Note: the PDK is modified. The flow below ran on ASAP7 with modified .lib files, in which the cells' delays, pin capacitances and power were randomly rescaled. The results are therefore not those of the original ASAP7. The other PDK files (.lef, .gds, wire RC) are unchanged.

--- config.mk ---
export PLATFORM = asap7
export DESIGN_NAME = traffic_seq
export DESIGN_NICKNAME = d
export VERILOG_FILES = /design/src/rtl/traffic_pkg.sv /design/src/rtl/traffic_seq_tick_gen.sv /design/src/rtl/traffic_seq.sv
export SDC_FILE = /design/constraint.sdc
export NUM_CORES = 1
export LEC_CHECK = 0
export ABC_AREA = 0
export BUFFER_PORTS_ARGS = -buffer_cell BUFx2_ASAP7_75t_R
export CAP_MARGIN = 20
export CORE_UTILIZATION = 28
export CORNER = WC
export CTS_BUF_LIST = BUFx4_ASAP7_75t_R
export CTS_CLUSTER_SIZE = 16
export DETAILED_ROUTE_END_ITERATION = 10
export GPL_TIMING_DRIVEN = 0
export SYNTH_ARGS = -nofsm -noshare
export SYNTH_HDL_FRONTEND = slang
export SYNTH_HIERARCHICAL = 1
export SYNTH_MINIMUM_KEEP_SIZE = 0
export SYNTH_SLANG_ARGS = --single-unit
export WC_NLDM_LIB_FILES = /design/modified/asap7sc7p5t_AO_RVT_SS_nldm_211120.lib /design/modified/asap7sc7p5t_INVBUF_RVT_SS_nldm_220122.lib /design/modified/asap7sc7p5t_OA_RVT_SS_nldm_211120.lib /design/modified/asap7sc7p5t_SIMPLE_RVT_SS_nldm_211120.lib /design/modified/asap7sc7p5t_SEQ_RVT_SS_nldm_220123.lib
--- constraint.sdc ---
# times in ps, capacitances in fF
create_clock -name clk -period 993 [get_ports clk]
set_input_delay 99.3 -clock clk [delete_from_list [all_inputs] [get_ports clk]]
set_output_delay 99.3 -clock clk [all_outputs]
set_load 5 [all_outputs]
--- src/rtl/traffic_pkg.sv ---
// traffic_pkg: shared definitions for the traffic light sequencer.
//   state_t          FSM state encoding
//   LAMP_*           lamp command encodings (L3 uses all 3 bits, L1/L2 use [1:0])
//   lamp_set_t       one set of lamp commands {l3, l2, l1}
//   default_lamps()  lamp commands of a phase index (fixed per phase)
//   default_dur()    power-up duration of a phase index, in ticks
package traffic_pkg;

  typedef enum logic [2:0] {
    ST_INIT,
    ST_RUN,
    ST_EXT,
    ST_CLEAR,
    ST_FLASH
  } state_t;

  localparam logic [2:0] LAMP_RED      = 3'd0;
  localparam logic [2:0] LAMP_YEL      = 3'd1;
  localparam logic [2:0] LAMP_GRN      = 3'd2;
  localparam logic [2:0] LAMP_GRN_LEFT = 3'd3;
  localparam logic [2:0] LAMP_GRN_YEL  = 3'd4;

  typedef struct packed {
    logic [2:0] l3;
    logic [1:0] l2;
    logic [1:0] l1;
  } lamp_set_t;

  localparam lamp_set_t ALL_RED  = '{l3: 3'd0, l2: 2'd0, l1: 2'd0};
  localparam lamp_set_t FLASH_ON = '{l3: 3'd1, l2: 2'd1, l1: 2'd1};

  function automatic lamp_set_t default_lamps(input int idx);
    lamp_set_t l;
    l = ALL_RED;
    case (idx)
      0: l.l3 = LAMP_GRN_LEFT;
      1: l.l3 = LAMP_GRN_YEL;
      2: begin
        l.l3 = LAMP_GRN;
        l.l2 = LAMP_GRN[1:0];
      end
      3: begin
        l.l3 = LAMP_YEL;
        l.l2 = LAMP_YEL[1:0];
      end
      4: l.l1 = LAMP_GRN[1:0];
      5: l.l1 = LAMP_YEL[1:0];
      default: l = ALL_RED;
    endcase
    return l;
  endfunction

  function automatic int default_dur(input int idx);
    case (idx)
      0: return 40;
      1: return 6;
      2: return 80;
      3: return 6;
      4: return 60;
      5: return 6;
      default: return 10;
    endcase
  endfunction

endpackage

--- src/rtl/traffic_seq_tick_gen.sv ---
// tick_gen: free-running prescaler, one-cycle tick every PRESCALE clk cycles.
//   clk    system clock
//   reset  asynchronous active-low reset
//   tick   high for one clk cycle out of every PRESCALE
// The counter resets to 0, so the first tick lands on the first cycle after
// reset release; PRESCALE=1 gives a tick on every cycle.
module tick_gen #(
  parameter int PRESCALE = 1
) (
  input  logic clk,
  input  logic reset,
  output logic tick
);

  localparam int P  = (PRESCALE < 1) ? 1 : PRESCALE;
  localparam int CW = (P > 1) ? $clog2(P) : 1;
  localparam logic [CW-1:0] TOP = CW'(P - 1);

  logic [CW-1:0] cnt;

  always_ff @(posedge clk or negedge reset) begin
    if (!reset) begin
      cnt <= '0;
    end else if (cnt == '0) begin
      cnt <= TOP;
    end else begin
      cnt <= cnt - CW'(1);
    end
  end

  assign tick = (cnt == '0);

endmodule

--- src/rtl/traffic_seq.sv ---
// traffic_seq: phase-table traffic light sequencer with pedestrian extension,
// all-red clearance and flashing-yellow mode.
//   clk, reset        clock, asynchronous active-low reset
//   cfg_we/idx/dur    write a new duration (ticks) into the phase table
//   ped_req           pedestrian request, pulse or level (sticky until served)
//   flash_en          request flashing-yellow mode
//   L1_cmd, L2_cmd    2-bit registered lamp commands
//   L3_cmd            3-bit registered lamp command
//   phase_idx         current phase
//   ped_ack           one-cycle pulse when the extension starts
//   phase_end         one-cycle pulse after the last tick of a phase
//
// state    | meaning
// ---------+-----------------------------------------------------------
// ST_INIT  | all red, waits for the first tick after reset
// ST_RUN   | drives phase_idx lamps for its table duration
// ST_EXT   | holds PED_PHASE lamps for PED_EXT extra ticks
// ST_CLEAR | all red for CLR_TICKS, then FLASH or phase 0
// ST_FLASH | all lamps toggle yellow/red every tick
module traffic_seq
  import traffic_pkg::*;
#(
  parameter int NUM_PHASE = 6,
  parameter int CNT_W     = 8,
  parameter int PRESCALE  = 1,
  parameter int PED_PHASE = 2,
  parameter int PED_EXT   = 20,
  parameter int CLR_TICKS = 3
) (
  input  logic                         clk,
  input  logic                         reset,
  input  logic                         cfg_we,
  input  logic [$clog2(NUM_PHASE)-1:0] cfg_idx,
  input  logic [CNT_W-1:0]             cfg_dur,
  input  logic                         ped_req,
  input  logic                         flash_en,
  output logic [1:0]                   L1_cmd,
  output logic [1:0]                   L2_cmd,
  output logic [2:0]                   L3_cmd,
  output logic [$clog2(NUM_PHASE)-1:0] phase_idx,
  output logic                         ped_ack,
  output logic                         phase_end
);

  localparam int IW = $clog2(NUM_PHASE);
  localparam logic [IW-1:0]    LAST_IDX = IW'(NUM_PHASE - 1);
  localparam logic [IW-1:0]    PED_IDX  = IW'(PED_PHASE);
  // Counters hold "ticks remaining minus one"; a phase ends on the tick
  // where the counter is already zero.
  localparam logic [CNT_W-1:0] PED_LOAD = CNT_W'((PED_EXT > 0) ? PED_EXT - 1 : 0);
  localparam logic [CNT_W-1:0] CLR_LOAD = CNT_W'((CLR_TICKS > 0) ? CLR_TICKS - 1 : 0);

  function automatic logic [CNT_W-1:0] load_of(input logic [CNT_W-1:0] d);
    // a stored duration of 0 still runs for one tick
    return (d == '0) ? '0 : d - CNT_W'(1);
  endfunction

  logic tick;

  tick_gen #(.PRESCALE(PRESCALE)) u_tick_gen (
    .clk   (clk),
    .reset (reset),
    .tick  (tick)
  );

  // Duration table; read only when a phase is entered, so writes never
  // disturb the count already running.
  logic [CNT_W-1:0] dur_tbl [NUM_PHASE];

  always_ff @(posedge clk or negedge reset) begin
    if (!reset) begin
      for (int i = 0; i < NUM_PHASE; i++) begin
        dur_tbl[i] <= CNT_W'(default_dur(i));
      end
    end else if (cfg_we && (int'(cfg_idx) < NUM_PHASE)) begin
      dur_tbl[cfg_idx] <= cfg_dur;
    end
  end

  state_t           state;
  logic [CNT_W-1:0] cnt;
  logic             ped_pend;
  logic             clr_to_flash;
  lamp_set_t        lamps;
  logic [IW-1:0]    nxt_idx;
  lamp_set_t        nxt_lamps;
  lamp_set_t        first_lamps;

  assign nxt_idx     = (phase_idx == LAST_IDX) ? '0 : phase_idx + IW'(1);
  assign nxt_lamps   = default_lamps(int'(nxt_idx));
  assign first_lamps = default_lamps(0);

  always_ff @(posedge clk or negedge reset) begin
    if (!reset) begin
      state        <= ST_INIT;
      cnt          <= '0;
      phase_idx    <= '0;
      lamps        <= ALL_RED;
      ped_ack      <= 1'b0;
      phase_end    <= 1'b0;
      ped_pend     <= 1'b0;
      clr_to_flash <= 1'b0;
    end else begin
      ped_ack   <= 1'b0;
      phase_end <= 1'b0;
      if (ped_req) ped_pend <= 1'b1;

      if (tick) begin
        unique case (state)
          ST_INIT: begin
            state     <= ST_RUN;
            phase_idx <= '0;
            cnt       <= load_of(dur_tbl[0]);
            lamps     <= first_lamps;
          end

          ST_RUN, ST_EXT: begin
            if (cnt != '0) begin
              cnt <= cnt - CNT_W'(1);
            end else begin
              if (state == ST_RUN) phase_end <= 1'b1;
              if (flash_en) begin
                // pending pedestrian request is deliberately kept here
                state        <= ST_CLEAR;
                cnt          <= CLR_LOAD;
                lamps        <= ALL_RED;
                clr_to_flash <= 1'b1;
              end else if (state == ST_RUN && phase_idx == PED_IDX && ped_pend) begin
                state    <= ST_EXT;
                cnt      <= PED_LOAD;
                ped_ack  <= 1'b1;
                ped_pend <= ped_req;
              end else begin
                state     <= ST_RUN;
                phase_idx <= nxt_idx;
                cnt       <= load_of(dur_tbl[nxt_idx]);
                lamps     <= nxt_lamps;
              end
            end
          end

          ST_CLEAR: begin
            if (cnt != '0) begin
              cnt <= cnt - CNT_W'(1);
            end else if (clr_to_flash) begin
              state <= ST_FLASH;
              lamps <= FLASH_ON;
            end else begin
              state     <= ST_RUN;
              phase_idx <= '0;
              cnt       <= load_of(dur_tbl[0]);
              lamps     <= first_lamps;
            end
          end

          ST_FLASH: begin
            if (!flash_en) begin
              state        <= ST_CLEAR;
              cnt          <= CLR_LOAD;
              lamps        <= ALL_RED;
              clr_to_flash <= 1'b0;
            end else begin
              lamps <= (lamps == FLASH_ON) ? ALL_RED : FLASH_ON;
            end
          end

          default: state <= ST_INIT;
        endcase
      end
    end
  end

  assign L1_cmd = lamps.l1;
  assign L2_cmd = lamps.l2;
  assign L3_cmd = lamps.l3;

endmodule
--- asap7_excerpts/config.mk ---
# Excerpt of asap7/config.mk
# The design's config.mk overrides what is set with ?=.
export DONT_USE_CELLS          = *x1p*_ASAP7* *xp*_ASAP7*
export DONT_USE_CELLS          += SDF* ICG*
export PLACE_DENSITY ?= 0.60
export MIN_ROUTING_LAYER       ?= M2
export MIN_CLK_ROUTING_LAYER   ?= M4
export MAX_ROUTING_LAYER       ?= M7
--- asap7_excerpts/tech.lef ---
# Excerpt of asap7/lef/asap7_tech_1x_201209.lef
LAYER M1
  TYPE ROUTING ;
  DIRECTION VERTICAL ;
  PITCH 0.036 ;
  WIDTH 0.018 ;
END M1
LAYER M2
  TYPE ROUTING ;
  DIRECTION HORIZONTAL ;
  WIDTH 0.018 ;
  PITCH 0.045 0.036 ;
END M2
LAYER M3
  TYPE ROUTING ;
  DIRECTION VERTICAL ;
  PITCH 0.036 ;
  WIDTH 0.018 ;
END M3
LAYER M4
  TYPE ROUTING ;
  DIRECTION HORIZONTAL ;
  PITCH 0.048 ;
  WIDTH 0.024 ;
END M4
LAYER M5
  TYPE ROUTING ;
  DIRECTION VERTICAL ;
  PITCH 0.048 ;
  WIDTH 0.024 ;
END M5
LAYER M6
  TYPE ROUTING ;
  DIRECTION HORIZONTAL ;
  PITCH 0.064 ;
  WIDTH 0.032 ;
END M6
LAYER M7
  TYPE ROUTING ;
  DIRECTION VERTICAL ;
  PITCH 0.064 ;
  WIDTH 0.032 ;
  TYPE ROUTING ;
  DIRECTION VERTICAL ;
END M7
# Excerpt of asap7/lef/asap7sc7p5t_28_R_1x_220121a.lef
SITE asap7sc7p5t
  CLASS CORE ;
  SIZE 0.054 BY 0.270 ;
END asap7sc7p5t
--- asap7_excerpts/setRC.tcl ---
# Excerpt of asap7/setRC.tcl
# kohm/um and fF/um, for estimates until the routed wires are extracted.
set_layer_rc -layer M2 -resistance 4.62311E-02 -capacitance 1.84542E-01
set_layer_rc -layer M3 -resistance 3.63251E-02 -capacitance 1.53955E-01
set_layer_rc -layer M4 -resistance 2.03083E-02 -capacitance 1.89434E-01
set_layer_rc -layer M5 -resistance 1.93005E-02 -capacitance 1.71593E-01
set_layer_rc -layer M6 -resistance 1.18619E-02 -capacitance 1.76146E-01
set_layer_rc -layer M7 -resistance 1.25311E-02 -capacitance 1.47030E-01
set_wire_rc -signal -resistance 3.23151E-02 -capacitance 1.73323E-01
set_wire_rc -clock -resistance 5.13971E-02 -capacitance 1.44549E-01
--- asap7_excerpts/modified/cells.lib ---
/* Modified .lib (not the original ASAP7 values) */
/* An excerpt, not the whole library; the values are the modified ones that the flow read. It holds,
   for a selection of cell families, the type with the most instances after synthesis of run 1. It
   also covers part of the worst setup path after layout of run 1. Some of that path's arcs have
   their delay table, with only the index points near the path's slews and loads. The other tables
   are samples, cut to their first index points. All files have the units and conditions of the
   first. Other cells, attributes and tables are omitted. */
/* /design/modified/asap7sc7p5t_AO_RVT_SS_nldm_211120.lib (modified) */
library (asap7sc7p5t_AO_RVT_SS_nldm_211120) {
  delay_model : table_lookup;
  capacitive_load_unit (1,ff);
  leakage_power_unit : "1pW";
  time_unit : "1ps";
  voltage_unit : "1V";
  input_threshold_pct_fall : 50;
  input_threshold_pct_rise : 50;
  nom_voltage : 0.63;
  output_threshold_pct_fall : 50;
  output_threshold_pct_rise : 50;
  slew_lower_threshold_pct_fall : 10;
  slew_lower_threshold_pct_rise : 10;
  slew_upper_threshold_pct_fall : 90;
  slew_upper_threshold_pct_rise : 90;
  lu_table_template (delay_template_7x7_x1) {
    variable_1 : input_net_transition;
    variable_2 : total_output_net_capacitance;
  }
  power_lut_template (power_template_7x7_x1) {
    variable_1 : input_transition_time;
    variable_2 : total_output_net_capacitance;
  }
  cell (AO21x1_ASAP7_75t_R) {
    area : 0.08748;
    leakage_power () {
      value : 925.431;
    }
    pin (Y) {
      direction : output;
      function : "(A1 * A2) + (B)";
      max_capacitance : 46.08;
      timing () {
        related_pin : "A1";
        timing_sense : positive_unate;
        timing_type : combinational;
        cell_fall (delay_template_7x7_x1) {
          index_1 ("40, 80");
          index_2 ("0.72, 1.44");
          values ( \
            "57.512, 64.1991", \
            "70.2802, 77.2698" \
          );
        }
      }
      internal_power () {
        related_pin : "B";
        when : "(!A1 * !A2)";
        rise_power (power_template_7x7_x1) {
          index_1 ("5, 10, 20");
          index_2 ("0.72, 1.44");
          values ( \
            "0.0891728, 0.0920981", \
            "0.0865898, 0.0896282", \
            "0.0818406, 0.084529" \
          );
        }
      }
    }
    pin (A1) {
      direction : input;
      capacitance : 0.710018;
      rise_capacitance : 0.710018;
      fall_capacitance : 0.699743;
    }
    pin (A2) {
      direction : input;
      capacitance : 0.728988;
      rise_capacitance : 0.728659;
      fall_capacitance : 0.728988;
    }
    pin (B) {
      direction : input;
      capacitance : 0.730215;
      rise_capacitance : 0.724971;
      fall_capacitance : 0.730215;
    }
  }
}
/* /design/modified/asap7sc7p5t_INVBUF_RVT_SS_nldm_220122.lib (modified) */
library (asap7sc7p5t_INVBUF_RVT_SS_nldm_211120) {
  lu_table_template (delay_template_7x7_x1) {
    variable_1 : input_net_transition;
    variable_2 : total_output_net_capacitance;
  }
  cell (BUFx12_ASAP7_75t_R) {
    area : 0.23328;
    pin (Y) {
      direction : output;
      function : "A";
      max_capacitance : 368.64;
      timing () {
        related_pin : "A";
        timing_sense : positive_unate;
        timing_type : combinational;
        cell_fall (delay_template_7x7_x1) {
          index_1 ("80, 160");
          index_2 ("5.76, 11.52, 23.04");
          values ( \
            "111.206, 118.98, 131.134", \
            "145.442, 154.059, 167.415" \
          );
        }
      }
    }
    pin (A) {
      direction : input;
      capacitance : 1.54698;
      rise_capacitance : 1.54698;
      fall_capacitance : 1.54639;
    }
  }
  cell (BUFx2_ASAP7_75t_R) {
    area : 0.0729;
    leakage_power () {
      value : 1093.82;
    }
    pin (Y) {
      direction : output;
      function : "A";
      max_capacitance : 92.16;
    }
    pin (A) {
      direction : input;
      capacitance : 0.69897;
      rise_capacitance : 0.69897;
      fall_capacitance : 0.698797;
    }
  }
  cell (INVx1_ASAP7_75t_R) {
    area : 0.04374;
    leakage_power () {
      value : 282.863;
    }
    pin (Y) {
      direction : output;
      function : "!A";
      max_capacitance : 46.08;
      timing () {
        related_pin : "A";
        timing_sense : negative_unate;
        timing_type : combinational;
        cell_rise (delay_template_7x7_x1) {
          index_1 ("5, 10");
          index_2 ("0.72, 1.44, 2.88");
          values ( \
            "13.6124, 20.0339, 32.7138", \
            "16.0365, 22.5024, 35.1968" \
          );
        }
      }
    }
    pin (A) {
      direction : input;
      capacitance : 0.735033;
      rise_capacitance : 0.735033;
      fall_capacitance : 0.734202;
    }
  }
}
/* /design/modified/asap7sc7p5t_OA_RVT_SS_nldm_211120.lib (modified) */
library (asap7sc7p5t_OA_RVT_SS_nldm_211120) {
  lu_table_template (delay_template_7x7_x1) {
    variable_1 : input_net_transition;
    variable_2 : total_output_net_capacitance;
  }
  cell (OA211x2_ASAP7_75t_R) {
    area : 0.11664;
    pin (Y) {
      direction : output;
      function : "(A1 * B * C) + (A2 * B * C)";
      max_capacitance : 92.16;
      timing () {
        related_pin : "A2";
        timing_sense : positive_unate;
        timing_type : combinational;
        cell_fall (delay_template_7x7_x1) {
          index_1 ("40, 80");
          index_2 ("1.44, 2.88");
          values ( \
            "105.432, 116.474", \
            "127.686, 138.701" \
          );
        }
      }
    }
    pin (A1) {
      direction : input;
      capacitance : 0.588273;
      rise_capacitance : 0.58507;
      fall_capacitance : 0.588273;
    }
    pin (A2) {
      direction : input;
      capacitance : 0.625824;
      rise_capacitance : 0.625824;
      fall_capacitance : 0.625239;
    }
    pin (B) {
      direction : input;
      capacitance : 0.474425;
      rise_capacitance : 0.474425;
      fall_capacitance : 0.467916;
    }
    pin (C) {
      direction : input;
      capacitance : 0.487703;
      rise_capacitance : 0.487703;
      fall_capacitance : 0.47875;
    }
  }
  cell (OA21x2_ASAP7_75t_R) {
    area : 0.10206;
    leakage_power () {
      value : 1048.19;
    }
    pin (Y) {
      direction : output;
      function : "(A1 * B) + (A2 * B)";
      max_capacitance : 92.16;
    }
    pin (A1) {
      direction : input;
      capacitance : 0.666907;
      rise_capacitance : 0.66083;
      fall_capacitance : 0.666907;
    }
    pin (A2) {
      direction : input;
      capacitance : 0.705801;
      rise_capacitance : 0.705801;
      fall_capacitance : 0.704789;
    }
    pin (B) {
      direction : input;
      capacitance : 0.69109;
      rise_capacitance : 0.69109;
      fall_capacitance : 0.683211;
    }
  }
}
/* /design/modified/asap7sc7p5t_SIMPLE_RVT_SS_nldm_211120.lib (modified) */
library (asap7sc7p5t_SIMPLE_RVT_SS_nldm_211120) {
  lu_table_template (delay_template_7x7_x1) {
    variable_1 : input_net_transition;
    variable_2 : total_output_net_capacitance;
  }
  power_lut_template (power_template_7x7_x1) {
    variable_1 : input_transition_time;
    variable_2 : total_output_net_capacitance;
  }
  cell (AND3x1_ASAP7_75t_R) {
    area : 0.08748;
    leakage_power () {
      value : 708.666;
    }
    pin (Y) {
      direction : output;
      function : "(A * B * C)";
      max_capacitance : 46.08;
      timing () {
        related_pin : "A";
        timing_sense : positive_unate;
        timing_type : combinational;
        cell_rise (delay_template_7x7_x1) {
          index_1 ("5, 10");
          index_2 ("0.72, 1.44, 2.88");
          values ( \
            "35.5993, 42.0753, 53.3103", \
            "36.9431, 43.3809, 54.648" \
          );
        }
      }
    }
    pin (A) {
      direction : input;
      capacitance : 0.773622;
      rise_capacitance : 0.771335;
      fall_capacitance : 0.773622;
    }
    pin (B) {
      direction : input;
      capacitance : 0.720698;
      rise_capacitance : 0.720698;
      fall_capacitance : 0.707797;
    }
    pin (C) {
      direction : input;
      capacitance : 0.719584;
      rise_capacitance : 0.719584;
      fall_capacitance : 0.704191;
    }
  }
  cell (MAJx2_ASAP7_75t_R) {
    area : 0.13122;
    leakage_power () {
      value : 1345.33;
    }
    pin (Y) {
      direction : output;
      function : "(A * B) + (A * C) + (B * C)";
      max_capacitance : 92.16;
      timing () {
        related_pin : "A";
        timing_sense : positive_unate;
        timing_type : combinational;
        cell_rise (delay_template_7x7_x1) {
          index_1 ("5, 10, 20");
          index_2 ("1.44, 2.88");
          values ( \
            "58.3464, 69.1831", \
            "61.1531, 71.9596", \
            "67.0358, 77.8186" \
          );
        }
      }
    }
    pin (A) {
      direction : input;
      capacitance : 0.522527;
      rise_capacitance : 0.522258;
      fall_capacitance : 0.522527;
    }
    pin (B) {
      direction : input;
      capacitance : 0.983456;
      rise_capacitance : 0.97556;
      fall_capacitance : 0.983456;
    }
    pin (C) {
      direction : input;
      capacitance : 0.829664;
      rise_capacitance : 0.829664;
      fall_capacitance : 0.828059;
    }
  }
  cell (NAND2x1_ASAP7_75t_R) {
    area : 0.08748;
    leakage_power () {
      value : 489.552;
    }
    pin (Y) {
      direction : output;
      function : "(!A) + (!B)";
      max_capacitance : 46.08;
    }
    pin (A) {
      direction : input;
      capacitance : 1.00814;
      rise_capacitance : 1.00814;
      fall_capacitance : 0.972738;
    }
    pin (B) {
      direction : input;
      capacitance : 1.00764;
      rise_capacitance : 1.00754;
      fall_capacitance : 1.00764;
    }
  }
  cell (NAND3x1_ASAP7_75t_R) {
    area : 0.16038;
    pin (Y) {
      direction : output;
      function : "(!A) + (!B) + (!C)";
      max_capacitance : 46.08;
      timing () {
        related_pin : "A";
        timing_sense : negative_unate;
        timing_type : combinational;
        cell_fall (delay_template_7x7_x1) {
          index_1 ("20, 40, 80");
          index_2 ("2.88, 5.76");
          values ( \
            "28.9669, 44.0142", \
            "36.6838, 52.0593", \
            "47.3722, 66.6922" \
          );
        }
      }
    }
    pin (A) {
      direction : input;
      capacitance : 1.31378;
      rise_capacitance : 1.31258;
      fall_capacitance : 1.31378;
    }
    pin (B) {
      direction : input;
      capacitance : 1.27651;
      rise_capacitance : 1.27651;
      fall_capacitance : 1.22871;
    }
    pin (C) {
      direction : input;
      capacitance : 1.22002;
      rise_capacitance : 1.22002;
      fall_capacitance : 1.16286;
    }
  }
  cell (NOR2x1_ASAP7_75t_R) {
    area : 0.08748;
    leakage_power () {
      value : 770.942;
    }
    pin (Y) {
      direction : output;
      function : "(!A * !B)";
      max_capacitance : 46.08;
      timing () {
        related_pin : "A";
        timing_sense : negative_unate;
        timing_type : combinational;
        cell_rise (delay_template_7x7_x1) {
          index_1 ("5, 10");
          index_2 ("0.72, 1.44, 2.88");
          values ( \
            "16.8731, 22.4997, 33.6301", \
            "18.8479, 24.5163, 35.6925" \
          );
        }
      }
      internal_power () {
        related_pin : "B";
        rise_power (power_template_7x7_x1) {
          index_1 ("5, 10, 20");
          index_2 ("0.72, 1.44");
          values ( \
            "0.182644, 0.185302", \
            "0.177747, 0.180936", \
            "0.173797, 0.176391" \
          );
        }
      }
    }
    pin (A) {
      direction : input;
      capacitance : 1.17526;
      rise_capacitance : 1.14136;
      fall_capacitance : 1.17526;
    }
    pin (B) {
      direction : input;
      capacitance : 1.19457;
      rise_capacitance : 1.19457;
      fall_capacitance : 1.19241;
    }
  }
  cell (OR3x1_ASAP7_75t_R) {
    area : 0.08748;
    leakage_power () {
      value : 600.87;
    }
    pin (Y) {
      direction : output;
      function : "(A) + (B) + (C)";
      max_capacitance : 46.08;
    }
    pin (A) {
      direction : input;
      capacitance : 0.686474;
      rise_capacitance : 0.686474;
      fall_capacitance : 0.685549;
    }
    pin (B) {
      direction : input;
      capacitance : 0.638629;
      rise_capacitance : 0.630386;
      fall_capacitance : 0.638629;
    }
    pin (C) {
      direction : input;
      capacitance : 0.63928;
      rise_capacitance : 0.628112;
      fall_capacitance : 0.63928;
    }
  }
  cell (OR4x2_ASAP7_75t_R) {
    area : 0.11664;
    pin (Y) {
      direction : output;
      function : "(A) + (B) + (C) + (D)";
      max_capacitance : 92.16;
      timing () {
        related_pin : "B";
        timing_sense : positive_unate;
        timing_type : combinational;
        cell_fall (delay_template_7x7_x1) {
          index_1 ("40, 80, 160");
          index_2 ("1.44, 2.88");
          values ( \
            "105.011, 115.427", \
            "117.132, 127.504", \
            "136.651, 147.443" \
          );
        }
      }
    }
    pin (A) {
      direction : input;
      capacitance : 0.690506;
      rise_capacitance : 0.690506;
      fall_capacitance : 0.686924;
    }
    pin (B) {
      direction : input;
      capacitance : 0.63471;
      rise_capacitance : 0.627505;
      fall_capacitance : 0.63471;
    }
    pin (C) {
      direction : input;
      capacitance : 0.631745;
      rise_capacitance : 0.623249;
      fall_capacitance : 0.631745;
    }
    pin (D) {
      direction : input;
      capacitance : 0.654106;
      rise_capacitance : 0.642425;
      fall_capacitance : 0.654106;
    }
  }
  cell (TIEHIx1_ASAP7_75t_R) {
    area : 0.04374;
    leakage_power () {
      value : 0.620686;
    }
    pin (H) {
      direction : output;
      function : "1";
    }
  }
  cell (XNOR2x2_ASAP7_75t_R) {
    area : 0.16038;
    leakage_power () {
      value : 1377.58;
    }
    pin (Y) {
      direction : output;
      function : "(A * B) + (!A * !B)";
      max_capacitance : 92.16;
      timing () {
        related_pin : "A";
        timing_sense : positive_unate;
        timing_type : combinational;
        when : "B";
        cell_rise (delay_template_7x7_x1) {
          index_1 ("5, 10, 20");
          index_2 ("1.44, 2.88");
          values ( \
            "35.4485, 41.9905", \
            "36.9196, 43.464", \
            "39.8191, 46.3515" \
          );
        }
      }
    }
    pin (A) {
      direction : input;
      capacitance : 1.25405;
      rise_capacitance : 1.25291;
      fall_capacitance : 1.25405;
    }
    pin (B) {
      direction : input;
      capacitance : 1.19372;
      rise_capacitance : 1.19372;
      fall_capacitance : 1.07537;
    }
  }
}
/* /design/modified/asap7sc7p5t_SEQ_RVT_SS_nldm_220123.lib (modified) */
library (asap7sc7p5t_SEQ_RVT_SS_nldm_220123) {
  lu_table_template (delay_template_7x7) {
    variable_1 : input_net_transition;
    variable_2 : total_output_net_capacitance;
  }
  power_lut_template (passive_power_template_7x1) {
    variable_1 : input_transition_time;
  }
  cell (DFFASRHQNx1_ASAP7_75t_R) {
    area : 0.37908;
    leakage_power () {
      value : 2562.81;
    }
    pin (QN) {
      direction : output;
      function : "IQN";
      max_capacitance : 46.08;
      timing () {
        related_pin : "CLK";
        timing_sense : non_unate;
        timing_type : rising_edge;
        cell_fall (delay_template_7x7) {
          index_1 ("20, 40, 80, 160");
          index_2 ("2.88, 5.76");
          values ( \
            "155.395, 184.569", \
            "165.213, 194.367", \
            "180.908, 210.092", \
            "203.145, 232.333" \
          );
        }
      }
    }
    pin (CLK) {
      direction : input;
      capacitance : 0.555497;
      rise_capacitance : 0.555497;
      fall_capacitance : 0.554747;
      internal_power () {
        when : "(!D * !RESETN * !SETN * !QN)";
        rise_power (passive_power_template_7x1) {
          index_1 ("5, 10");
          values ( \
            "0.263212, 0.261263" \
          );
        }
      }
    }
    pin (D) {
      direction : input;
      capacitance : 0.675598;
      rise_capacitance : 0.675598;
      fall_capacitance : 0.667767;
    }
    pin (RESETN) {
      direction : input;
      capacitance : 0.901152;
      rise_capacitance : 0.901152;
      fall_capacitance : 0.897364;
    }
    pin (SETN) {
      direction : input;
      capacitance : 1.3138;
      rise_capacitance : 1.3138;
      fall_capacitance : 1.31315;
    }
    ff (IQN,IQNN) {
      clear : "!SETN";
      clocked_on : "CLK";
      next_state : "!D";
      preset : "!RESETN";
    }
  }
}
(results with the modified .lib)
* Word level (Yosys, flattened, before mapping)
Cells that the tools add are included.
** Word-level totals
- Register bits :: 74
- Logic and storage cells :: 128
- Output and inout port bits :: 12
- Input port bits :: 16
** Cells by class
- Mux-type cells :: 60
- Add/sub/neg operators :: 5
- Reduce and logical (&&, ||, !) cells :: 18
- Bitwise logic cells :: 3
- Equality and inequality tests :: 21
- Order comparisons :: 4
** Operators with widths (count)
- $mux W8 :: 11
- $bwmux W48 :: 1
- $pmux W8 S4 :: 1
- $mux W3 :: 10
- $mux W7 :: 4
- $pmux W7 S4 :: 1
- $bmux W8 S3 :: 1
- $demux W8 S3 :: 1
- $pmux W3 S4 :: 2
- $sub A8 B1 Y8 const B :: 3
- $mux W1 :: 19
- $logic_not A8 Y1 :: 2
- $eq A3 B2 Y1 const B :: 5
- $ne A2 B2 Y1 const B :: 7
- $eq A3 B3 Y1 const B :: 4
- $mux W5 :: 2
- $reduce_and A5 Y1 :: 2
- $pmux W3 S3 :: 1
- $ge A4 B4 Y1 const B :: 2
- $not A3 Y4 :: 2
- $pmux W2 S2 :: 2
- $reduce_and A4 Y1 :: 2
- $reduce_bool A8 Y1 :: 1
- $eq A7 B5 Y1 const B :: 1
- other kinds (17) :: 24

* Logic depth before layout (Yosys ltp)
Gate-level depths: netlist of run 1.
- Depth after elaboration :: 12
- Depth in mapped cells :: 10
- Mapped depth without buffers :: 8

* By module
Netlist of run 1, hierarchy kept.
** Modules (own cells, without submodules)
- traffic_seq :: area an instance 68.234 sq um, instances 1, cells an instance 496, sequential area each 27.673 sq um
- tick_gen :: area an instance 0.117 sq um, instances 1, cells an instance 2, sequential area each 0.000 sq um

* Worst setup path before layout of run 1
Ideal clock, no wire load.
- Path type :: register to register
- Start :: register phase_idx[2]
- End :: register cnt[2]
- Setup slack :: 73.5 ps
- Required time :: 971.8 ps
- Data arrival time :: 898.3 ps
- Period minus slack after synthesis :: 919.5 ps
- Path buffers :: 2
- Stages on the path, launching flop included :: 10
- Setup time :: 21.2 ps
- Path through :: DFFASRHQNx1 BUFx12f BUFx6f AO31x2 OR3x1 OR4x2 OR4x2 OA211x2 AO21x1 OA21x2
** On the way
- Longest elaborated chain between the ends :: 12
- Elaborated cells between the ends (all ways) :: 17
- Those cells by class :: add/sub: 2; eq/ne: 2; mux: 9; bitwise: 1; reduce/logical: 3
** Ends and longest elaborated chain
- start, declared :: line traffic_seq.sv:40 : output logic [$clog2(NUM_PHASE)-1:0] phase_idx,
- start signal, assigned :: line traffic_seq.sv:135 : phase_idx <= nxt_idx;
- $add A3 B1 Y3 / $eq A3 B3 Y1 (equally long branches) :: line traffic_seq.sv:89 : assign nxt_idx = (phase_idx == LAST_IDX) ? '0 : phase_idx + IW'(1);
- $mux W3 :: line traffic_seq.sv:89
- $not A3 Y4 (not written as such) :: line traffic_seq.sv:136 : cnt <= load_of(dur_tbl[nxt_idx]);
- $bmux W8 S3 :: line traffic_seq.sv:136
- $mux W8 (not written as such) (2 in a row) :: line traffic_seq.sv:136
- $sub A8 B1 Y8 / $logic_not A8 Y1 (equally long branches) :: line traffic_seq.sv:55 : return (d == '0) ? '0 : d - CNT_W'(1);
- $mux W8 :: line traffic_seq.sv:55
- $mux W8 (*) :: line traffic_seq.sv:128 : end else if (state == ST_RUN && phase_idx == PED_IDX && ped_pend) begin
- $mux W8 (*) :: line traffic_seq.sv:122 : if (flash_en) begin
- $mux W8 (*) :: line traffic_seq.sv:118 : if (cnt != '0) begin
- $pmux W8 S4 (*) :: line traffic_seq.sv:109 : unique case (state)
- end signal, assigned :: line traffic_seq.sv:113 : cnt <= load_of(dur_tbl[0]);
- end signal, assigned :: line traffic_seq.sv:119 : cnt <= cnt - CNT_W'(1);
- end signal, assigned :: line traffic_seq.sv:136
- end, declared :: line traffic_seq.sv:81 : logic [CNT_W-1:0] cnt;
Mark *: on every way between the ends. The rest lies on a longest branch, timed or not. The select of a mux whose other input is x is not followed.
A chain may end at the register's enable or synchronous reset.

* Worst setup path after layout of run 1
- Start :: register phase_idx[0]
- End :: register cnt[3]
Same word-level chain as after synthesis.

* Use of the excerpt's cells after synthesis of run 1
** Cells by type
- DFFASRHQNx1 :: count 73, area of all instances 27.673 sq um
- AO21x1 :: count 72, area of all instances 6.299 sq um
- NOR2x1 :: count 46, area of all instances 4.024 sq um
- INVx1 :: count 39, area of all instances 1.706 sq um
- NAND2x1 :: count 38, area of all instances 3.324 sq um
- OA21x2 :: count 28, area of all instances 2.858 sq um
- AND3x1 :: count 24, area of all instances 2.100 sq um
- OR3x1 :: count 23, area of all instances 2.012 sq um
- BUFx2 :: count 19, area of all instances 1.385 sq um
- OA211x2 :: count 9, area of all instances 1.050 sq um
- XNOR2x2 :: count 7, area of all instances 1.123 sq um
- OR4x2 :: count 5, area of all instances 0.583 sq um
- NAND3x1 :: count 3, area of all instances 0.481 sq um
- TIEHIx1 :: count 2, area of all instances 0.087 sq um
- BUFx12 :: count 1, area of all instances 0.233 sq um
- MAJx2 :: count 1, area of all instances 0.131 sq um
- types not in the excerpt (32) :: count 108, area of all instances 13.282 sq um
- total :: count 498, area of all instances 68.351 sq um

* Slew, load and delay along the final worst setup path of run 1
Loads are pin plus wire capacitance. Wire resistance can move a delay away from a plain table lookup.
** Launch
- Path type :: register to register
- Clock arrival at the launching flip-flop :: 201.5 ps
** Arc by arc
- DFFASRHQNx1 :: timing arc CLK to QN, edges rise to fall, wire delay to the input 0.0 ps, input slew 79.3 ps, fanout 2, load capacitance 3.09 fF, arc delay 182.6 ps
- BUFx12 :: timing arc A to Y, edges fall to fall, wire delay to the input 0.3 ps, input slew 89.0 ps, fanout 5, load capacitance 10.97 fF, arc delay 121.6 ps
- NAND2x1 :: timing arc A to Y, edges fall to rise, wire delay to the input 1.8 ps, input slew 46.6 ps, fanout 2, load capacitance 2.42 fF, arc delay 49.8 ps
- OA31x2 :: timing arc A3 to Y, edges rise to rise, wire delay to the input 0.1 ps, input slew 60.8 ps, fanout 1, load capacitance 1.40 fF, arc delay 96.0 ps
- NAND3x1 :: timing arc A to Y, edges rise to fall, wire delay to the input 0.1 ps, input slew 40.5 ps, fanout 3, load capacitance 3.00 fF, arc delay 37.3 ps
- OR4x2 :: timing arc B to Y, edges fall to fall, wire delay to the input 0.3 ps, input slew 48.2 ps, fanout 3, load capacitance 2.58 fF, arc delay 115.6 ps
- OR4x2 :: timing arc C to Y, edges fall to fall, wire delay to the input 0.3 ps, input slew 48.8 ps, fanout 5, load capacitance 3.91 fF, arc delay 125.9 ps
- OA211x2 :: timing arc A2 to Y, edges fall to fall, wire delay to the input 0.4 ps, input slew 59.9 ps, fanout 3, load capacitance 2.41 fF, arc delay 123.9 ps
- AO21x1 :: timing arc A1 to Y, edges fall to fall, wire delay to the input 0.2 ps, input slew 53.0 ps, fanout 1, load capacitance 1.12 fF, arc delay 65.4 ps
- OA21x2 :: timing arc B to Y, edges fall to fall, wire delay to the input 0.2 ps, input slew 28.7 ps, fanout 1, load capacitance 0.73 fF, arc delay 56.4 ps
** At the end point
- Data arrival time :: 1179.7 ps
- Required time :: 1191.8 ps
- Setup slack :: 12.1 ps

(results with the modified .lib)
==> run summary, run 1 <==
Outcome - finished, final reports clean
Share of layout cells above drive strength 1 - 30.0%
Worst-margin pin slew - 241 ps
Buffers on Ports - 27
Worst setup startpoint - phase_idx[0]
Vias/cell - 6.67
Hold depth - 3
Total wire length - 1490 µm
Yosys reg bits - 73
# rows - 57
Final setup margin - 12.1 ps
Cell accounting for the most synthesized area - DFFASRHQNx1
Largest net degree at the start of global routing - 32
Clk sinks - 73
Antenna Diode Count - 0
Post-synthesis sequential area ratio - 40.5%
CP max stage delay - 183 ps
Critical path launch point type - register
CP max FO - 5
Hold slack - 9.70 ps
WHS Endpoint - clr_to_flash
CTS tree - built
Initial Util - 28.6%
Min cycle time layout - 981 ps
Mapped Cells - 498
Final setup TNS - 0 ps
Hold Crit Class - input pin to register
Average cell area after synthesis - 0.137 µm²
Max-slew headroom - 24.6%
Residual DRC count - 0
Count of final max-slew check failures - 0
Clk slew on worst S/H paths - 79 ps
Top cells by area, synth - DFFASRHQNx1 40%, AO21x1 9.2%, NOR2x1 5.9%
Critical path's slowest cell - DFFASRHQNx1
Total gr overflow - 0
Die Area - 311 µm²
Crit. End Element - register
Maxcap violations - 0
Worst skew pair latency - 202 ps
Hpwl dp - 1120 µm
Nets - 647
Synth Flop Type - DFFASRHQNx1
Crit-path cells - BUFx12, NAND2x1, OA31x2, NAND3x1, OR4x2, OR4x2, OA211x2, AO21x1, OA21x2
Area taken by multi-input logic gates - 34.9 µm²
Layout area overhead - 18.6%
Final worst path period share - 98.8%
Core Area - 239 µm²
DP Area - 77.8 µm²
I/O pin total - 28
Cts bufs inserted - 9
Final core occ - 33.9%
Static Leak - 478 nW
Wirelength per Cell - 1.99 µm
Crit path buffers/inverters - 1
Tot GR Track Use - 6.01%
CP top delay family - compound AO/OA/AOI/OAI gates
Final hold vios - 0
H-tree levels - 3
Root buffer cell - BUFx4
Vias in the first global route - 4410
RR Endpoint - cnt[3]
Fmax - 1020 MHz
Critical Path RT - 1192 ps
R2R cell count - 9
Most used cell, CP - OR4x2
CTS Buffer Depth - 2
DRT iter0 DRCs - 164
P per Cell Area - 3510 nW/µm²
Final Instance Area - 81.1 µm²
Filler cell count - 1169
Post-synth ARST share - 100%
Finish-stage setup viols - 0
DR pass1 iterations - 4
Yosys cell types - 48
Mapped cell area - 68.4 µm²
Die width - 17.6 µm
Register Area - 27.7 µm²
First-pass GRT wire length - 2360 µm
Die H - 17.6 µm
Worst R2R Setup Slack - 12 ps
RSZ-0062 raised after global routing - true
Peak supply drop - 0.00120 V
Final Skew - 15.8 ps
CP Class - register to register
Routed Antenna Nets - 0
Reg2reg start - phase_idx[0]
Placer Congestion - 0.563
Via count - 4999
Data arrival, critical path - 1180 ps
Hold_sp - flash_en
Top-area cell type share of the netlist area - 40.5%
Pre-CTS setup slack - 16.5 ps
Syn. warnings - 33
[cells in the final DEF, fill, tap and decap left out, types with 3 or more instances in the layout]
cell type	instances
INVx1	39
AO21x1	72
OA21x2	28
OAI21x1	10
NOR3x1	3
AND3x1	24
BUFx3	4
OR3x1	22
XNOR2x2	7
NAND2x1	37
AND4x1	11
OAI22x1	4
TIEHIx1	74
OA211x2	9
XOR2x2	3
BUFx6f	6
AND5x1	4
BUFx2	63
NAND3x1	3
OR2x2	9
DFFASRHQNx1	73
OR4x2	5
NOR2x1	46
OA22x2	3
AO32x1	5
INVx3	3
BUFx4	11
AOI21x1	13
AND2x2	12
[layer usage]
| metal | up-vias | part of all wire, % | global-route usage (%) | wire length (µm) |
|---|---|---|---|---|
| M7 | - | 0 | 0 | 0 |
| M6 | 0 | 0 | 0 | 0 |
| M5 | 0 | 1.2 | 0.873 | 18 |
| M4 | 18 | 8.0 | 1.60 | 120 |
| M3 | 268 | 48 | 11.5 | 717 |
| M2 | 2804 | 43 | 15.4 | 635 |
| M1 | 1909 | - | - | - |
[report_power, final]
group / leakage (nW) / internal, mW / switching, mW
clock: 13.0 / 0.0261 / 0.0317
sequential: 114 / 0.0936 / 0.0159
combinational: 351 / 0.0675 / 0.0493
total: 478 / 0.187 / 0.0969
[worst register-to-register path, delay by kind of cell, from the launching register on]
kind            cells  stage delay [ps]
compound gates      4              343
simple gates        4              331
flops               1              183
buf+inv             1              122
[sequential cells by signal, indices dropped and copies added, names as in the netlist]
register	flops
phase_end	1
state	3
L2_cmd	2
ped_pend	1
ped_ack	1
clr_to_flash	1
cnt	8
phase_idx	3
dur_tbl	48
L3_cmd	3
L1_cmd	2
[what timing repair did]
item | in CTS | in global routing
hold endpoints to repair | 73 | 0
gates cloned | 0 | 1
endpoints found under the setup margin | 1 | 3
setup buffers | 1 | 5
pin swaps | 0 | 8
resized for setup | 0 | 8
hold buffers | 14 | 0
[cells in the mapped netlist, types with 2 or more instances]
library cell and n:
OR3x1 23, NAND3x1 3, AND2x2 12, TIEHIx1 2, AND3x1 24, AO21x1 72, BUFx2 19, INVx1 39
OAI21x1 10, OR4x2 5, AOI21x1 13, BUFx5 2, OA21x2 28, OA211x2 9, AND5x1 4, DFFASRHQNx1 73
AND4x1 11, OA22x2 3, AO31x2 2, AO33x2 2, BUFx6f 4, OR2x2 9, XNOR2x2 7, AO32x1 5
XOR2x2 3, NOR3x1 3, BUFx12f 3, OAI22x1 4, BUFx3 2, OR4x1 2, NOR2x1 46, NAND2x1 38
[logic make-up after synthesis]
group	Yosys count	share of synthesized area, %
compound gates	152	23.3
xor+xnor	10	2.35
fa+ha+maj	1	0.192
buf+inv	76	8.43
flops	73	40.5
other cells	2	0.128
simple gates	184	25.1
[cell type report]
| cell class | count | area share (%) |
|---|---|---|
| Timing Repair Buffer | 50 | 5.59 |
| Clock buffer | 10 | 1.26 |
| Multi-Input combinational cell | 347 | 43.1 |
| Tap cell | 114 | 4.10 |
| Inverter | 43 | 2.63 |
| Tie cell | 74 | 3.99 |
| Clock inverter | 6 | 0.647 |
| Sequential cell | 73 | 34.1 |
| Buffer | 33 | 4.59 |
[metrics by stage]
step | total power [mW] | std cells
2_1_floorplan | 0.211 | 570
3_3_place_gp | 0.225 | 711
3_5_place_dp | 0.226 | 713
4_1_cts | 0.284 | 744
5_1_grt | 0.294 | 750
6_report | 0.285 | 750
[how the worst max path moves through the flow]
| stage | to | slack (ps) | depth (start not counted) |
|---|---|---|---|
| global route | cnt[2] | -10 | 10 |
| global placement | cnt[1] | 16 | 9 |
| CTS | cnt[2] | 8 | 10 |
| finish | cnt[3] | 12 | 9 |
| detailed placement | cnt[1] | 16 | 9 |
| floorplan | cnt[2] | 73 | 9 |
No activity file was read; power rests on OpenSTA's default activity.
==> run 2: changes to the inputs <==
- CORE_MARGIN: not set -> 1
- REMOVE_ABC_BUFFERS: not set -> 1
(results with the modified .lib)
==> run 2 against run 1 <==
Against the previous run: the run now ends with negative setup slack unresolved; clock-buffer cell count rose by 1; flip-flop and latch count stayed put; die area is the same; setup slack got worse by 82 ps; register-to-register slack worse by 82 ps; clock power about the same; non-clock buffer count is 4 higher; global-route usage shrank 0.16 points; final area grew 0.74%; critical path type unchanged; critical endpoint unchanged.
==> run summary, run 2 (synthesized netlist as in run 1, its figures left out) <==
Outcome - complete, but fails checks
Violated checks - negative setup slack
Top reg by flops - dur_tbl
Die Area - 311 µm²
Clk sinks - 73
Routed Antenna Nets - 0
Peak supply drop - 0.00106 V
Final core occ - 34.1%
Worst skew pair latency - 203 ps
Layout area overhead - 19.5%
CTS tree - built
Core Area - 239 µm²
Pre-CTS setup slack - -348 ps
# rows - 57
Final worst path period share - 107%
Wirelength per Cell - 1.90 µm
Hpwl dp - 1040 µm
Nets - 651
Final setup margin - -70.3 ps
Max-slew headroom - 6.76%
DP Area - 75.7 µm²
Worst-margin pin slew - 298 ps
Max reg flops - 48
CTS Buffer Depth - 2
DR pass1 iterations - 4
Min cycle time layout - 1063 ps
I/O pin total - 28
Root buffer cell - BUFx4
Clk slew on worst S/H paths - 74 ps
Critical Path RT - 1187 ps
Count of final max-slew check failures - 0
Finish-stage setup viols - 8
CP max FO - 10
Final Skew - 16.6 ps
Vias in the first global route - 4496
Critical path launch point type - register
Data arrival, critical path - 1257 ps
DRT iter0 DRCs - 106
Initial Util - 28.6%
Die width - 17.6 µm
H-tree levels - 3
Placer Congestion - 0.553
M3 WL - 691 µm
Antenna Diode Count - 0
Vias/cell - 6.64
Static Leak - 491 nW
Most frequent cells in the layout - 74 x TIEHIx1, 73 x DFFASRHQNx1, 72 x AO21x1, 57 x BUFx2, 45 x NOR2x1
RSZ-0062 raised after global routing - true
Final hold vios - 0
Total gr overflow - 0
Share of layout cells above drive strength 1 - 30.9%
Tot GR Track Use - 5.85%
P per Cell Area - 3440 nW/µm²
Largest net degree at the start of global routing - 31
Total wire length - 1440 µm
Detail Route M4 WL - 108 µm
Residual DRC count - 0
Buffers on Ports - 27
DRT M2 WL - 614 µm
Final setup TNS - -397 ps
Hold Crit Class - input pin to register
CP Class - register to register
Cts bufs inserted - 9
Commonest non-fill, non-tap cell in the layout - TIEHIx1
Maxcap violations - 0
Die H - 17.6 µm
Final Instance Area - 81.7 µm²
Highest Signal Layer - M5
First-pass GRT wire length - 2310 µm
Final Power - 281 µW
Fmax - 941 MHz
Via count - 5010
Worst R2R Setup Slack - -70 ps
Top Registers - dur_tbl: 48 flops, cnt: 8 flops
Crit. End Element - register
-- run 2: per-stage QoR --
step | cells | hold WS, ps
2_1_floorplan | 537 | 38.5
3_3_place_gp | 678 | 138
3_5_place_dp | 699 | 128
4_1_cts | 744 | 3.58
5_1_grt | 754 | 1.94
6_report | 754 | 11.2
-- run 2: cell type report --
| class | instances | area [µm²] |
|---|---|---|
| clock buffer | 11 | 1.12 |
| clock inverter | 5 | 0.408 |
| fill | 1152 | 158 |
| inverter | 43 | 2.14 |
| multi-input combinational | 347 | 35.1 |
| sequential | 73 | 27.7 |
| tap | 114 | 3.32 |
| tie | 74 | 3.24 |
| timing repair buffer | 87 | 8.70 |
-- run 2: worst paths after layout --
check,from,endpoint,cells past startpoint
worst max-delay path,phase_idx[0],cnt[3],11
worst min-delay path,flash_en,clr_to_flash,3
worst max register to register,phase_idx[0],cnt[3],11
worst min register to register,L3_cmd[0],L3_cmd[0],1
max in group asynchronous,reset,L1_cmd[0],4
min in group asynchronous,reset,cnt[4],4
-- run 2: layer usage --
| metal | vias up | track usage (%) |
|---|---|---|
| M1 | 1917 | - |
| M2 | 2840 | 14.5 |
| M3 | 227 | 11.3 |
| M4 | 26 | 1.57 |
| M5 | 0 | 1.12 |
| M6 | 0 | 0 |
| M7 | - | 0 |
-- run 2: where the power goes --
part	internal (mW)	switching (mW)
registers	0.0936	0.0188
clock network	0.0274	0.0303
logic	0.0654	0.0452
-- run 2: repair_timing --
action | 4_1_cts | 5_1_grt
hold endpoints to repair | 88 | 21
setup buffers | 19 | 3
cloned | 0 | 0
endpoints found under the setup margin | 12 | 11
hold buffers | 13 | 2
resized for setup | 24 | 6
pin swaps | 19 | 8
-- run 2: worst max-delay path: stages, from the launching register on --
cell and delay, ps:
DFFASRHQNx1 185, BUFx6f 92, BUFx12f 65, BUFx12f 59, INVx8 26, OR3x2 87
OAI22x1 59, OR3x1 105, OR4x2 133, OA211x2 118, AO21x1 62, OA21x2 53
==> run 3: changes to the inputs <==
- CELL_PAD_IN_SITES_DETAIL_PLACEMENT: not set -> 0
- CELL_PAD_IN_SITES_GLOBAL_PLACEMENT: not set -> 2
- PLACE_DENSITY: not set -> 0.55
(results with the modified .lib)
==> run 3 against run 2 <==
Against the previous run: the flow still finishes with violations (negative setup slack); routed wire length grew 17%; via count increased by 1.6%; critical path depth is the same; first-iteration DRC count decreased by 21%; global-route usage increased by 0.97 points; clock skew fell by 1.6 ps.
==> run summary, run 3 (synthesized netlist as in run 1, its figures left out) <==
Routed Antenna Nets - 0
I/O pin total - 28
Final worst path period share - 105%
RSZ-0062 raised after global routing - true
RR Endpoint - cnt[3]
Commonest non-fill, non-tap cell in the layout - TIEHIx1
H-tree levels - 3
Clk sinks - 73
Nets - 663
Filler cell count - 1236
Cts bufs inserted - 9
Maxcap violations - 0
Count of final max-slew check failures - 0
GR Util M2 - 16.8%
Die Area - 311 µm²
Layout area overhead - 21.1%
DRT iter0 DRCs - 84
Largest net degree at the start of global routing - 31
Clk slew on worst S/H paths - 76 ps
Outcome - complete, but fails checks
Critical path launch point type - register
Final setup TNS - -233 ps
CP max FO - 8
Final Instance Area - 82.8 µm²
Peak supply drop - 0.000922 V
Buffers on Ports - 27
Top Registers - dur_tbl: 48 flops, cnt: 8 flops
Final Power - 283 µW
Max reg flops - 48
Violated checks - negative setup slack
Most frequent cells in the layout - 74 x TIEHIx1, 73 x DFFASRHQNx1, 72 x AO21x1, 60 x BUFx2, 46 x NOR2x1
Post-Place Cells - 709
CTS tree - built
Via count - 5092
Wirelength per Cell - 2.20 µm
Min cycle time layout - 1045 ps
Worst setup startpoint - phase_idx[1]
Worst skew pair latency - 202 ps
Static Leak - 504 nW
Worst-margin pin slew - 236 ps
Root buffer cell - BUFx4
Worst R2R Setup Slack - -52 ps
Tot GR Track Use - 6.82%
# rows - 57
Pre-CTS setup slack - -315 ps
Final core occ - 34.6%
Hold Crit Class - input pin to async pin
R2R cell count - 11
DP Area - 76.8 µm²
DR pass1 iterations - 4
Data arrival, critical path - 1244 ps
P per Cell Area - 3420 nW/µm²
Fmax - 957 MHz
Core Area - 239 µm²
Top reg by flops - dur_tbl
Crit. End Element - register
Die H - 17.6 µm
Initial Util - 28.6%
Hpwl dp - 1230 µm
M3 usage - 13.5%
CP Class - register to register
Vias in the first global route - 4713
First-pass GRT wire length - 2600 µm
Placer Congestion - 0.561
Reg2reg start - phase_idx[1]
Residual DRC count - 0
Total gr overflow - 0
Final Skew - 15.0 ps
Final hold vios - 0
Final setup margin - -52.0 ps
Antenna Diode Count - 0
Hold slack - 13.9 ps
Total wire length - 1680 µm
Finish-stage setup viols - 6
CTS Buffer Depth - 2
M4 Track Usage GR - 1.44%
Die width - 17.6 µm
Layer with the highest usage - M2
Max-slew headroom - 26.3%
Final Non-Filler Cells - 764
Vias/cell - 6.66
Share of layout cells above drive strength 1 - 32.3%
Critical Path RT - 1192 ps
==> run 3: cell count changes in the layout (fill, tap and decap cells not counted), sizes merged <==
cell and delta:
INV -1, BUF +11
==> run 3: area by class of cell <==
| type | count | area [µm²] | area share (%) |
|---|---|---|---|
| Clock buffer | 10 | 1.02 | 1.23 |
| Clock inverter | 4 | 0.277 | 0.335 |
| Inverter | 43 | 2.20 | 2.66 |
| Multi-Input combinational cell | 347 | 35.3 | 42.6 |
| Sequential cell | 73 | 27.7 | 33.4 |
| Tap cell | 114 | 3.32 | 4.02 |
| Tie cell | 74 | 3.24 | 3.91 |
| Timing Repair Buffer | 99 | 9.74 | 11.8 |
==> run 3: worst max-delay path by stage <==
stage                         to  slack [ps]  cells after the start
after floorplan           cnt[2]        -154                      8
after global placement    cnt[2]        -355                      8
after detailed placement  cnt[2]        -315                     11
after CTS                 cnt[2]         -60                     11
after global routing      cnt[3]         -78                     11
final                     cnt[3]         -52                     11
==> run 3: report_power, final <==
part           total, mW  internal (mW)  switching [mW]  leakage, nW
logic              0.115         0.0677          0.0474          379
clock network     0.0546         0.0242          0.0304         11.1
registers          0.113         0.0936          0.0189          114
total              0.283          0.186          0.0966          504
==> run 3: timing repair <==
action,in CTS,in global routing
hold endpoints to repair,65,3
pin swaps,17,15
endpoints found under the setup margin,20,10
gates cloned,0,0
gates resized for setup,26,3
hold buffers,13,2
setup buffers,22,5
==> run 3: critical path, cell delays in order (launching register included) <==
cell	delay, ps
DFFASRHQNx1	182
BUFx6f	89
BUFx12f	61
BUFx12f	60
NOR2x1	42
NAND2x2	53
OA211x2	138
AO21x1	73
OR3x1	95
OA211x2	126
AO21x1	62
OA21x2	56
==> run 3: metal layers <==
metal / vias to the layer above / wire [µm]
M1: 1937 / -
M2: 2970 / 758
M3: 152 / 814
M4: 33 / 73
M5: 0 / 30
M6: 0 / 0
M7: - / 0
